`config.mk`:
```
export PLATFORM = ihp-sg13g2
export DESIGN_NAME = rect_fill
export DESIGN_NICKNAME = d
export VERILOG_FILES = /design/src/rtl/rect_fill.sv
export SDC_FILE = /design/constraint.sdc
export NUM_CORES = 1
export LEC_CHECK = 0
export CAP_MARGIN = 30
export CORE_MARGIN = 17
export CORE_UTILIZATION = 30
export CTS_CLUSTER_DIAMETER = 150
export DETAILED_ROUTE_END_ITERATION = 8
export DONT_BUFFER_PORTS = 1
export PLACE_DENSITY = 0.51
export SYNTH_ARGS = -nofsm -noshare
export SYNTH_HDL_FRONTEND = slang
export SYNTH_SLANG_ARGS = --single-unit
```
`constraint.sdc`:
```
create_clock -name clk_i -period 1.9 [get_ports clk_i]
set_input_delay 0.285 -clock clk_i [delete_from_list [all_inputs] [get_ports clk_i]]
set_output_delay 0.285 -clock clk_i [all_outputs]
set_load 0.01 [all_outputs]
```
`src/rtl/rect_fill.sv`:
```
// Rectangle fill engine: writes a solid palette index into a linear frame buffer, one pixel per accepted write.
// Optional build macro RECT_FILL_CLIP_EN clips rectangles to the screen instead of rejecting them.
module rect_fill #(
    parameter int H_ACTIVE = 640,
    parameter int V_ACTIVE = 480,
    parameter int BPP      = 3,
    localparam int AW      = $clog2(H_ACTIVE * V_ACTIVE)
) (
    input  logic           clk_i,
    input  logic           rst_i,
    input  logic           cmd_valid_i,
    output logic           cmd_ready_o,
    input  logic [9:0]     cmd_x_i,
    input  logic [9:0]     cmd_y_i,
    input  logic [9:0]     cmd_w_i,
    input  logic [9:0]     cmd_h_i,
    input  logic [BPP-1:0] cmd_color_i,
    output logic           wr_en_o,
    output logic [AW-1:0]  wr_addr_o,
    output logic [BPP-1:0] wr_data_o,
    input  logic           wr_ready_i,
    output logic           busy_o,
    output logic           done_o,
    output logic           err_o
);

    localparam logic [1:0] S_IDLE  = 2'd0;
    localparam logic [1:0] S_SETUP = 2'd1;
    localparam logic [1:0] S_FILL  = 2'd2;
    localparam logic [1:0] S_DONE  = 2'd3;

    localparam logic [11:0] H_C    = 12'(H_ACTIVE);
    localparam logic [11:0] V_C    = 12'(V_ACTIVE);
    localparam logic [AW-1:0] H_AW = AW'(H_ACTIVE);

    logic [1:0]     state_q, state_d;
    logic [9:0]     x_q, x_d;
    logic [9:0]     y_q, y_d;
    logic [9:0]     w_q, w_d;
    logic [9:0]     h_q, h_d;
    logic [BPP-1:0] color_q, color_d;
    logic [AW-1:0]  row_base_q, row_base_d;
    logic [AW-1:0]  addr_q, addr_d;
    logic [9:0]     col_left_q, col_left_d;
    logic [9:0]     row_left_q, row_left_d;
    logic [9:0]     wm1_q, wm1_d;
    logic           rej_q, rej_d;

    logic [11:0]    x_ext, y_ext;
    logic [9:0]     w_eff, h_eff;
    logic           empty, reject;
    logic [AW-1:0]  base_calc;

`ifdef RECT_FILL_CLIP_EN
    logic           off_screen;
    logic [11:0]    x_room, y_room;
`else
    logic [11:0]    x_end, y_end;
    logic           zero_size;
`endif

    // Geometry evaluated from the latched command during SETUP.
    always_comb begin
        x_ext     = {2'b00, x_q};
        y_ext     = {2'b00, y_q};
        base_calc = AW'(y_q) * H_AW + AW'(x_q);
`ifdef RECT_FILL_CLIP_EN
        off_screen = (x_ext >= H_C) || (y_ext >= V_C);
        x_room     = H_C - x_ext;
        y_room     = V_C - y_ext;
        // Room is only taken when smaller than the 10-bit request, so it fits.
        w_eff      = ({2'b00, w_q} > x_room) ? x_room[9:0] : w_q;
        h_eff      = ({2'b00, h_q} > y_room) ? y_room[9:0] : h_q;
        reject     = 1'b0;
        empty      = off_screen || (w_eff == '0) || (h_eff == '0);
`else
        x_end      = x_ext + {2'b00, w_q};
        y_end      = y_ext + {2'b00, h_q};
        w_eff      = w_q;
        h_eff      = h_q;
        zero_size  = (w_q == '0) || (h_q == '0);
        reject     = !zero_size && ((x_end > H_C) || (y_end > V_C));
        empty      = zero_size || reject;
`endif
    end

    always_comb begin
        state_d    = state_q;
        x_d        = x_q;
        y_d        = y_q;
        w_d        = w_q;
        h_d        = h_q;
        color_d    = color_q;
        row_base_d = row_base_q;
        addr_d     = addr_q;
        col_left_d = col_left_q;
        row_left_d = row_left_q;
        wm1_d      = wm1_q;
        rej_d      = rej_q;

        case (state_q)
            S_IDLE: begin
                if (cmd_valid_i) begin
                    x_d     = cmd_x_i;
                    y_d     = cmd_y_i;
                    w_d     = cmd_w_i;
                    h_d     = cmd_h_i;
                    color_d = cmd_color_i;
                    state_d = S_SETUP;
                end
            end
            S_SETUP: begin
                rej_d      = reject;
                row_base_d = base_calc;
                addr_d     = base_calc;
                col_left_d = w_eff - 10'd1;
                wm1_d      = w_eff - 10'd1;
                row_left_d = h_eff - 10'd1;
                state_d    = empty ? S_DONE : S_FILL;
            end
            S_FILL: begin
                if (wr_ready_i) begin
                    if (col_left_q == '0) begin
                        if (row_left_q == '0) begin
                            state_d = S_DONE;
                        end else begin
                            // Next row base is an add of the line pitch, no multiply.
                            row_left_d = row_left_q - 10'd1;
                            col_left_d = wm1_q;
                            row_base_d = row_base_q + H_AW;
                            addr_d     = row_base_q + H_AW;
                        end
                    end else begin
                        col_left_d = col_left_q - 10'd1;
                        addr_d     = addr_q + AW'(1);
                    end
                end
            end
            default: begin
                state_d = S_IDLE;
            end
        endcase
    end

    always_ff @(posedge clk_i) begin
        if (rst_i) begin
            state_q    <= S_IDLE;
            x_q        <= '0;
            y_q        <= '0;
            w_q        <= '0;
            h_q        <= '0;
            color_q    <= '0;
            row_base_q <= '0;
            addr_q     <= '0;
            col_left_q <= '0;
            row_left_q <= '0;
            wm1_q      <= '0;
            rej_q      <= 1'b0;
        end else begin
            state_q    <= state_d;
            x_q        <= x_d;
            y_q        <= y_d;
            w_q        <= w_d;
            h_q        <= h_d;
            color_q    <= color_d;
            row_base_q <= row_base_d;
            addr_q     <= addr_d;
            col_left_q <= col_left_d;
            row_left_q <= row_left_d;
            wm1_q      <= wm1_d;
            rej_q      <= rej_d;
        end
    end

    // Reset masks every output in the reset cycle itself, so nothing is written while rst_i is high.
    assign cmd_ready_o = (state_q == S_IDLE) && !rst_i;
    assign busy_o      = (state_q != S_IDLE) && !rst_i;
    assign wr_en_o     = (state_q == S_FILL) && !rst_i;
    assign wr_addr_o   = rst_i ? '0 : addr_q;
    assign wr_data_o   = rst_i ? '0 : color_q;
    assign done_o      = (state_q == S_DONE) && !rst_i;
    assign err_o       = (state_q == S_DONE) && rej_q && !rst_i;

endmodule

```
== After elaboration in Yosys (flattened, before gate mapping) ==
Cells that the tools add are included.

* Register bits after elaboration: 114
* Logic and storage cells: 79
* Bits in latches: 0
* Output and inout port bits: 27
* Memories kept: 0
* ROM bits: 0
* Bits in writable memories: 0

* Reductions and logical operators: 23
* Order comparisons: 2
* Shifts and indexed selects: 0
* $mul: 1
* Add/subtract/negate cells: 9
* Divide/modulo/power cells: 0
* Muxes and demuxes: 23
* Bitwise operators: 0
* Equal/unequal tests: 9

{| class="wikitable"
|+ Operator list
! cell !! number
|-
| $mux W19 || 6
|-
| $pmux W19 S2 || 2
|-
| $mux W10 || 6
|-
| $logic_not A10 Y1 || 4
|-
| $pmux W10 S2 || 2
|-
| $sub A10 B1 Y10 const B || 4
|-
| $add A10 B10 Y11 || 2
|-
| $add A19 B1 Y19 const B || 1
|-
| $add A19 B10 Y19 || 1
|-
| $add A19 B10 Y19 const B || 1
|-
| $mul A10 B3 Y12 const B || 1
|-
| $gt A11 B10 Y1 const B || 1
|-
| $gt A11 B9 Y1 const B || 1
|-
| $ne A2 B2 Y1 const B || 5
|-
| $mux W2 || 4
|-
| $reduce_and A4 Y1 || 2
|-
| $logic_and A1 B1 Y1 || 7
|-
| $pmux W2 S3 || 1
|-
| $eq A2 B2 Y1 const B || 2
|-
| $reduce_bool A2 Y1 || 2
|-
| $logic_or A1 B1 Y1 || 3
|-
| $mux W3 || 1
|-
| $ne A3 B3 Y1 const B || 1
|-
| $reduce_and A3 Y1 || 1
|-
| other kinds (5) || 6
|}

== Depth between registers and ports, before layout ==
Gate-level depths: netlist (run 1).

* Depth after elaboration: 7
* Gate-level depth with buffers: 14
* Depth with buffers taken out: 10

== Least setup slack after synthesis (run 1) ==
No wires, ideal clock.

* Path type: flip-flop to flip-flop
* From: register addr_q[1]
* To: register addr_q[17]
* Data arrival time: 1.537 ns
* Setup time: 0.138 ns
* Data required time: 1.762 ns
* Cell stages (with the launch flop): 12
* Clock period less this slack: 1.676 ns
* Slack: 0.224 ns
* Cell sequence: dfrbpq_1 > buf_8 > and4_1 > buf_2 > nand4_1 > nor4_2 > and4_1 > nand2_1 > xnor2_1 > o21ai_1 > a21oi_1 > a221oi_1

* Word-level cells in the longest chain between the ends: 4

{| class="wikitable"
|+ RTL lines
! element !! RTL line !! source
|-
| start, declared || 43 || <nowiki>logic [AW-1:0] addr_q, addr_d;</nowiki>
|-
| start signal, assigned || 167 || <nowiki>addr_q <= addr_d;</nowiki>
|-
| $add A19 B1 Y19 || 135 || <nowiki>addr_d = addr_q + AW'(1);</nowiki>
|-
| $mux W19 || 123 || <nowiki>if (col_left_q == '0) begin</nowiki>
|-
| $mux W19 || 122 || <nowiki>if (wr_ready_i) begin</nowiki>
|-
| $pmux W19 S2 || 101 || <nowiki>case (state_q)</nowiki>
|}

Every way passes these cells. The select of a mux whose other input is x is not followed.
A chain may end at the register's enable or synchronous reset.

== Final worst setup path (run 1) ==
* From: register y_q[3]
* To: register addr_q[18]

* Word-level cells in the longest chain between the ends: 3

{| class="wikitable"
|+ RTL lines
! element !! RTL line !! source
|-
| start, declared || 38 || <nowiki>logic [9:0] y_q, y_d;</nowiki>
|-
| start signal, assigned || 162 || <nowiki>y_q <= y_d;</nowiki>
|-
| $mul A10 B3 Y12 || 66 || <nowiki>base_calc = AW'(y_q) * H_AW + AW'(x_q);</nowiki>
|-
| $add A19 B10 Y19 || 66 ||
|-
| $pmux W19 S2 || 101 ||
|}

Every way passes these cells.

==> results of run 1 <==
-- registers in the layout, summed over array words and instances, names as in the netlist, 3 cells and up --
register / cells
addr_q: 19
row_base_q: 19
col_left_q: 10
h_eff: 10
row_left_q: 10
w_eff: 10
wm1_q: 10
x_q: 10
y_q: 10
color_q: 3
-- cell type report --
cell class	count	area, µm²
tie cells	114	827
repair buffers	185	1760
inverters	38	210
flip-flops and latches	114	5590
clock buffers	49	1500
fillers	3474	33300
clock inverters	14	76.2
multi-input cells	942	8870
-- layer usage --
metal / global-route usage [%] / share of wire [%] / up-vias
Metal5: 0 / 0 / -
Metal2: 14.1 / 48 / 3897
Metal3: 12.5 / 51 / 108
Metal4: 0 / 1.5 / 0
Metal1: - / - / 4554
-- critical path: stages (launching register included) --
cell and delay, ps:
dfrbpq_1 250, buf_2 140, xor2_1 150, xor2_1 120
a221oi_1 120, buf_2 130, and3_1 190, a22oi_1 110
a221oi_1 150, o21ai_1 140, o21ai_1 140, o21ai_1 80
-- how the worst max path moves through the flow --
stage / startpoint / to / slack (ps) / cells past startpoint
floorplan: addr_q[1] / addr_q[17] / 220 / 11
global placement: y_q[1] / addr_q[17] / 100 / 12
detailed placement: y_q[0] / row_base_q[18] / 60 / 12
CTS: x_q[8] / row_base_q[18] / 30 / 11
global route: y_q[3] / row_base_q[18] / -50 / 11
finish: y_q[3] / addr_q[18] / 70 / 11
-- where the power goes --
group	switching [µW]	internal (µW)	total [µW]
clock	1050	2510	3560
sequential	408	4130	4540
combinational	2930	1870	4800
total	4380	8520	12900
-- repair_timing --
action / CTS / global route
gates resized for setup: 0 / 26
setup buffers: 0 / 14
hold buffers: 27 / 2
endpoints found under the setup margin: 0 / 30
hold endpoints to repair: 35 / 10
-- cells by family after synthesis --
kind of cell / count (synthesis) / share of synthesized area, %
buffers and inverters: 169 / 9.42
other: 1 / 0.0456
flip-flops: 114 / 35.1
AND/OR/NAND/NOR: 524 / 27.5
multiplexers: 4 / 0.456
AO/OA/AOI/OAI: 342 / 20.9
XOR/XNOR: 72 / 6.56
-- metrics by stage --
stage / cell area (µm²) / instances
6_report: 18800 / 1456
5_1_grt: 18800 / 1456
4_1_cts: 18600 / 1439
3_5_place_dp: 16600 / 1349
3_3_place_gp: 16600 / 1349
2_1_floorplan: 16700 / 1339
-- placed cells by master (no fill, tap or decap), drive strengths merged --
cell type	netlist	layout
nor2b	30	30
nand4	15	15
or2	12	12
and2	27	27
o21ai	127	127
buf	131	205
xor2	32	32
or4	1	1
nor3	42	42
nor4	11	11
dfrbpq	114	114
xnor2	40	40
or3	8	8
mux2	4	4
inv	38	52
nor2	143	143
a21oi	155	155
and4	5	5
a21o	19	19
nand2b	16	16
and3	8	8
a22oi	22	22
nand3	32	32
a221oi	19	19
dlygate4sd3	0	29
nand2	171	171
nand3b	3	3
tiehi	1	114
==> qor.yml, run 1 <==
cts_max_level: 5
overflow: 0
ys_ff_latch: 114
gp_congestion: 0.495
start_util_pct: 30.5
antenna_left: 0
cts_sinks: 114
yosysTopAreaCellShare_pct: 35.1
yosysSeqAreaShare_pct: 35.1
fmax_mhz: 546
core_um2: 52100
first_pass_iters: 4
slew_violations: 0
holdPathEnd: "wm1_q[2]"
final_util_pct: 36.1
nWellTaps: 0
avgSynthCellArea_um2: 13.0
dr_wl_metal3_um: 18000
synthTopCellsByCount: "nand2_1, a21oi_1, nor2_1"
cap_violations: 0
vdd_drop_max_v: 0.0136
worstPathArrival_ps: 2080
synth.most_common_cell: "nand2_1"
drtIter0Drc: 294
worst_pin_slew_ps: 318
vias: 8559
synth_area_leaders: "dfrbpq_1, a21oi_1, nand2_1, o21ai_1, nor2_1"
ys_types: 35
setup_viol: 0
die_h_um: 264
ios: 74
clk_pin_slew_worst_paths_ps: 30
die_w_um: 264
wl_um: 35400
final_nets: 1491
portBuffers: 0
dieArea_um2: 69900
rsz0062_at_grt: "true"
dpl.hpwl_um: 26400
grt_pass1_vias: 8804
fanout_violations: 2
drc_errors: 0
worstPathMaxFanout: 8
outcome: "complete, but fails checks"
hold_ws_ps: -0.475
skew_ps: 17.7
syn_area_um2: 15900
clockBufferDepth: 3
pre_cts_ws_ps: 56.9
grt_pass1_wl_um: 55100
r2r_slack_ps: 70
yosys.area.top_type: "dfrbpq_1"
synth_warnings: 1
r2r_end: "addr_q[18]"
p_total_uw: 12900
required_ps: 2150
setup_ws_ps: 68.3
antenna_found_initial: 0
synth_ff_type: "dfrbpq_1"
post-route-min-period_ps: 1830
power_leakage_uw: 2.16
endpoint_kind: "flip-flop"
r2r_start: "y_q[3]"
cts_tree: "built"
vias_per_cell: 5.88
hp-class: "in2reg"
dr_wl_metal4_um: 529
rows: 60
cellPowerDensity_nw_per_um2: 685
syn_inst: 1226
violations: "negative hold slack, max-fanout violations"
start_kind: "flip-flop"
grt_usage_pct: 6.63
tns_ps: 0
hold_depth: 1
wl_per_cell_um: 24.3
wl_metal2_um: 16900
max_slew_margin_pct: 87.3
n_antenna_cell: 0
grt_max_degree: 114
drive_gt1_share_pct: 7.21
reg2reg_depth: 11
cts-root-buf: "buf_8"
finalHoldViolations: 1
crit_type: "reg2reg"
period_share_pct: 96.4
clock_latency_ps: 370
min_from: "rst_i"
numCtsBuffers: 49
area_delta_synth_final_pct: 18.3
Power figures use the tool's default switching activity.
==> inputs of run 2 (changes only) <==
--- a/config.mk
+++ b/config.mk
@@ -5,6 +5,7 @@
 export SDC_FILE = /design/constraint.sdc
 export NUM_CORES = 1
 export LEC_CHECK = 0
+export ABC_AREA = 1
 export CAP_MARGIN = 30
 export CORE_MARGIN = 17
 export CORE_UTILIZATION = 30
@@ -12,6 +13,7 @@
 export DETAILED_ROUTE_END_ITERATION = 8
 export DONT_BUFFER_PORTS = 1
 export PLACE_DENSITY = 0.51
+export SETUP_SLACK_MARGIN = 0.02
 export SYNTH_ARGS = -nofsm -noshare
 export SYNTH_HDL_FRONTEND = slang
 export SYNTH_SLANG_ARGS = --single-unit
==> run 2 against run 1 <==
  * The run still ends with negative hold slack, max-fanout violations unresolved
  * Via count shrank 19%
  * Final cell count decreased by 12%
  * Count of clock-buffer cells in the layout is the same
  * Clock skew decreased by 13 ps
  * Cell area shrank 11%
  * Critical endpoint unchanged
  * Power decreased by 4.3%
  * Sequential share of layout area up 3.9 points
  * Area after synthesis decreased by 15%
  * Core utilization rose by 1.8 points
  * Clock power about the same
  * Largest power group is now registers
  * Critical path depth grew 3
  * Critical path type unchanged
  * Hold slack got worse by 12 ps
==> qor.yml, run 2 <==
cts-root-buf: "buf_8"
vdd_drop_max_v: 0.0116
post-route-min-period_ps: 1780
synthTopCellsByCount: "a21oi_1, o21ai_1, nand2_1"
yosysTopAreaCellShare_pct: 41.3
worstPathArrival_ps: 2030
vias_per_cell: 5.41
yosys.area_share.simple_pct: 22.1
fanout_violations: 1
slew_violations: 0
cp_slowest_cell: "dfrbpq_1"
reg_top3: "addr_q (19), row_base_q (19)"
grt_pass1_vias: 7145
layout_commonest_cell: "inv_1"
tns_ps: 0
final_util_pct: 37.9
fmax_mhz: 562
clock_latency_ps: 370
finalHoldViolations: 11
hp-class: "in2reg"
grt_pass1_wl_um: 45600
ys_ff_latch: 114
dieArea_um2: 60700
cts_tree: "built"
synth_warnings: 1
nWellTaps: 0
cap_violations: 0
synth_compound_area_share_pct: 20.5
ys_types: 32
final_cell_mix: "inv_1, a21oi_1, o21ai_1"
max_stage_delay_ps: 180
core_um2: 44000
start_util_pct: 30.7
fillers: 2932
required_ps: 2150
first_pass_iters: 7
setup_ws_ps: 122
crit_type: "reg2reg"
violations: "negative hold slack, max-fanout violations"
cts_max_level: 5
period_share_pct: 93.6
die_w_um: 246
overflow: 0
dpl.hpwl_um: 23400
outcome: "complete, but fails checks"
gp_congestion: 0.506
worst_pin_slew_ps: 388
grt_usage_pct: 6.56
yosys.area.top_type: "dfrbpq_1"
die_h_um: 246
cpMostUsedCell: "nor3_2"
portBuffers: 0
vias: 6943
antenna_found_initial: 0
path_cells: "nand3_1 -> nor3_2 -> nand2_2 -> nor2_2 -> nand2_2 -> nor3_2 -> nand4_1 -> nor3_2 -> nand4_1 -> buf_2 -> nand2b_1 -> a21oi_2 -> nor3_2 -> nor2b_2"
rsz0062_at_grt: "true"
endpoint_kind: "flip-flop"
antenna_left: 0
numCtsBuffers: 49
wl_per_cell_um: 23.2
final_area_um2: 16700
area_delta_synth_final_pct: 23.3
start_kind: "flip-flop"
wl_um: 29700
r2r_slack_ps: 120
syn_area_um2: 13500
max_slew_margin_pct: 84.5
avgSynthCellArea_um2: 13.2
cellPowerDensity_nw_per_um2: 740
worstPathMaxFanout: 3
drtIter0Drc: 263
n_antenna_cell: 0
hold_ws_ps: -12.0
yosysSeqAreaShare_pct: 41.3
setup_viol: 0
power_leakage_uw: 1.77
clockBufferDepth: 3
cts_sinks: 114
drive_gt1_share_pct: 11.8
syn_inst: 1028
drc_errors: 0
p_total_uw: 12300
clk_pin_slew_worst_paths_ps: 20
synth_xor_area_share_pct: 6.76
synth_mux_area_share_pct: 0
pre_cts_ws_ps: 10.7
skew_ps: 4.34
synth_area_leaders: "dfrbpq_1, a21oi_1, o21ai_1, nand2_1, nor2_1"
placed_cell_area_um2: 14700
grt_max_degree: 40
synth_ff_type: "dfrbpq_1"
cts_hold_buf: 0
synth.most_common_cell: "a21oi_1"
ios: 74
rows: 55
final_nets: 1319
synth_comb_area_leader: "simple AND/OR/NAND/NOR gates"
-- run 2: cell types whose count changed in the layout (fill, tap and decap cells not counted), moves of 12 or more --
cell,previous run,this run
inv_1,50,133
nand2_1,169,114
nor2_1,143,100
dlygate4sd3_1,29,0
and2_1,27,5
nor2_2,0,22
a21oi_1,152,132
nor3_1,36,17
a21o_1,18,2
buf_1,123,110
or2_1,12,0
-- run 2: final timing paths --
kind	startpoint	to	cells after the start
setup / recovery	addr_q[0]	addr_q[18]	14
hold reg to reg	color_q[0]	color_q[0]	2
setup reg to reg	addr_q[0]	addr_q[18]	14
hold / removal	rst_i	row_base_q[16]	1
-- run 2: logic make-up after synthesis --
group	Yosys count
flip-flops	114
AND/OR/NAND/NOR	367
AO/OA/AOI/OAI	295
other	1
buffers and inverters	188
XOR/XNOR	63
-- run 2: timing repair --
item | in CTS | in global routing
endpoints found under the hold margin | 0 | 0
pin swaps | 1 | 24
setup endpoints to repair | 2 | 54
gates resized for setup | 6 | 54
setup buffers | 1 | 24
-- run 2: layout make-up --
| class | count | area (µm²) | share of cell area, % |
|---|---|---|---|
| sequential | 114 | 5600 | 33.6 |
| clock inverter | 14 | 76.2 | 0.457 |
| clock buffer | 49 | 1500 | 9.02 |
| timing repair buffer | 138 | 1120 | 6.71 |
| inverter | 130 | 742 | 4.45 |
| multi-input combinational | 725 | 6810 | 40.8 |
| tie | 114 | 827 | 4.96 |
-- run 2: worst max-delay path: cells and delay by family, from the launching register on --
family                 cells  cell delay, ps
AND/OR/NAND/NOR           12            1270
flip-flops                 1             180
AO/OA/AOI/OAI              1              90
buffers and inverters      1             130
-- run 2: stage by stage --
| stage | hold slack, ps | std cells |
|---|---|---|
| floorplan | 269 | 1141 |
| global placement | 284 | 1196 |
| detailed placement | 286 | 1196 |
| CTS | 14.4 | 1260 |
| global route | 16.2 | 1284 |
| finish | -12.0 | 1284 |
-- run 2: routing by layer --
layer   GRT usage (%)  wire length, µm  vias up
Metal1              -                -     3828
Metal2           13.9            13800     3049
Metal3           12.4            15600       64
Metal4              0              294        2
Metal5              0               12        -
-- run 2: power breakdown --
group | total [µW] | switching [µW] | internal (µW)
Combinational | 4100 | 2480 | 1620
Sequential | 4720 | 378 | 4340
Clock | 3530 | 1020 | 2510
Total | 12300 | 3870 | 8470
==> inputs of run 3 (changes only) <==
--- a/config.mk
+++ b/config.mk
@@ -9,6 +9,7 @@
 export CAP_MARGIN = 30
 export CORE_MARGIN = 17
 export CORE_UTILIZATION = 30
+export CTS_BUF_LIST = sg13g2_buf_2
 export CTS_CLUSTER_DIAMETER = 150
 export DETAILED_ROUTE_END_ITERATION = 8
 export DONT_BUFFER_PORTS = 1
==> run 3 against run 2 <==
  * The flow still finishes with violations (negative hold slack, max-fanout violations)
  * Count of clock-buffer cells in the layout did not move
  * Hold slack improved by 1.7 ps
  * Sequential power hardly changed
  * Critical endpoint unchanged
==> qor.yml, run 3 (synthesis gave the netlist of run 2 again) <==
finalHoldViolations: 1
wl_per_cell_um: 22.6
worstPathArrival_ps: 2100
cpMostUsedCell: "nor3_2"
vias: 7108
switching_share_pct: 35.3
p_total_uw: 10100
start_util_pct: 30.7
setup_viol: 0
post-route-min-period_ps: 1770
final_util_pct: 37.2
p_clk_share_pct: 12.1
worstPathMaxFanout: 3
dr_wl_metal3_um: 15600
clock_latency_ps: 450
skew_ps: 22.0
required_ps: 2230
cts-root-buf: "buf_2"
tns_ps: 0
cts_max_level: 5
crit_type: "reg2reg"
rows: 55
endpoint_kind: "flip-flop"
crit_family: "simple AND/OR/NAND/NOR gates"
hold_ws_ps: -10.4
cts_tree: "built"
path_cells: "nand3_1 -> nor3_2 -> nand2_2 -> nor2_2 -> nand2_2 -> nor3_2 -> nand4_1 -> nor3_2 -> nand4_1 -> buf_2 -> a21oi_1 -> a21oi_2 -> nor3_2 -> nor2b_2"
fanout_violations: 1
cts_sinks: 114
grt_pass1_wl_um: 46100
first_pass_iters: 5
numCtsBuffers: 49
area_delta_synth_final_pct: 21.1
fillers: 2956
die_h_um: 246
p_sw_uw: 3550
grt_usage_pct: 6.58
gp_congestion: 0.506
drtIter0Drc: 308
n_antenna_cell: 0
placed_cell_area_um2: 14700
dr_wl_metal4_um: 514
portBuffers: 0
numPlacedInstances: 1196
overflow: 0
fmax_mhz: 566
reg_top3: "addr_q (19), row_base_q (19)"
dpl.hpwl_um: 23400
max_slew_margin_pct: 85.3
cap_violations: 0
cellPowerDensity_nw_per_um2: 614
vias_per_cell: 5.32
max_stage_delay_ps: 200
violations: "negative hold slack, max-fanout violations"
grt_max_degree: 30
highest_layer: "Metal5"
crit_buf_inv: 1
rsz0062_at_grt: "true"
final_cells: 1335
period_share_pct: 93.0
intPower_uw: 6510
dieArea_um2: 60700
comb_power_share_pct: 41.2
antenna_found_initial: 0
cp_slowest_cell: "dfrbpq_2"
outcome: "complete, but fails checks"
nWellTaps: 0
drive_gt1_share_pct: 11.2
seqPwrFrac_pct: 46.7
final_cell_mix: "inv_1, a21oi_1, o21ai_1"
clk_pin_slew_worst_paths_ps: 50
ios: 74
wl_um: 30200
wl_metal2_um: 14000
slew_violations: 0
final_nets: 1370
power_leakage_uw: 1.77
vdd_drop_max_v: 0.00787
final_area_um2: 16400
grt_pass1_vias: 7308
worst_pin_slew_ps: 369
drc_errors: 0
clockBufferDepth: 3
hp-class: "in2reg"
start_kind: "flip-flop"
die_w_um: 246
core_um2: 44000
antenna_left: 0
-- run 3: cell types whose count changed in the layout (fill, tap and decap cells not counted), moves of 8 or more --
cell | previous run | this run
buf_16 | 16 | 0
buf_8 | 35 | 3
buf_1 | 110 | 118
buf_2 | 19 | 68
dlygate4sd3_1 | 0 | 44
-- run 3: per-layer routing --
layer	GRT usage, %	vias to the layer above
Metal5	0	-
Metal4	0	4
Metal3	12.4	86
Metal2	14.0	3100
Metal1	-	3918
-- run 3: worst paths after layout --
kind | startpoint | to | slack (ps) | cells after the start
setup / recovery | addr_q[2] | addr_q[18] | 130 | 14
hold / removal | rst_i | addr_q[18] | -10 | 2
setup reg to reg | addr_q[2] | addr_q[18] | 130 | 14
hold reg to reg | color_q[0] | color_q[0] | 300 | 2
-- run 3: per-stage QoR --
step                      setup WS, ps  hold WS (ps)
final                              132         -10.4
after global routing             -6.16         -51.2
after CTS                         22.9          3.33
after detailed placement          10.7           286
after global placement            45.2           284
after floorplan                    110           269
-- run 3: layout make-up --
class | count | area [µm²] | area share (%)
clock buffers | 49 | 445 | 2.71
clock inverters | 14 | 76.2 | 0.465
inverters | 130 | 742 | 4.53
multi-input cells | 725 | 6790 | 41.5
flip-flops and latches | 114 | 5600 | 34.2
tie cells | 114 | 827 | 5.05
repair buffers | 189 | 1890 | 11.5
-- run 3: timing repair --
item | 4_1_cts | 5_1_grt
resized for setup | 11 | 47
endpoints found under the setup margin | 2 | 54
pin swaps | 1 | 22
hold buffers | 36 | 8
setup buffers | 1 | 30
hold endpoints to repair | 46 | 9
cloned | 0 | 0
-- run 3: power groups by stage --
stage | combinational, µW | sequential, µW | clock, µW
after floorplan | 2980 | 4590 | 0
after global placement | 3910 | 4730 | 0
after detailed placement | 3920 | 4740 | 0
after CTS | 4010 | 4700 | 1240
after global routing | 4690 | 4760 | 1380
final | 4140 | 4690 | 1220
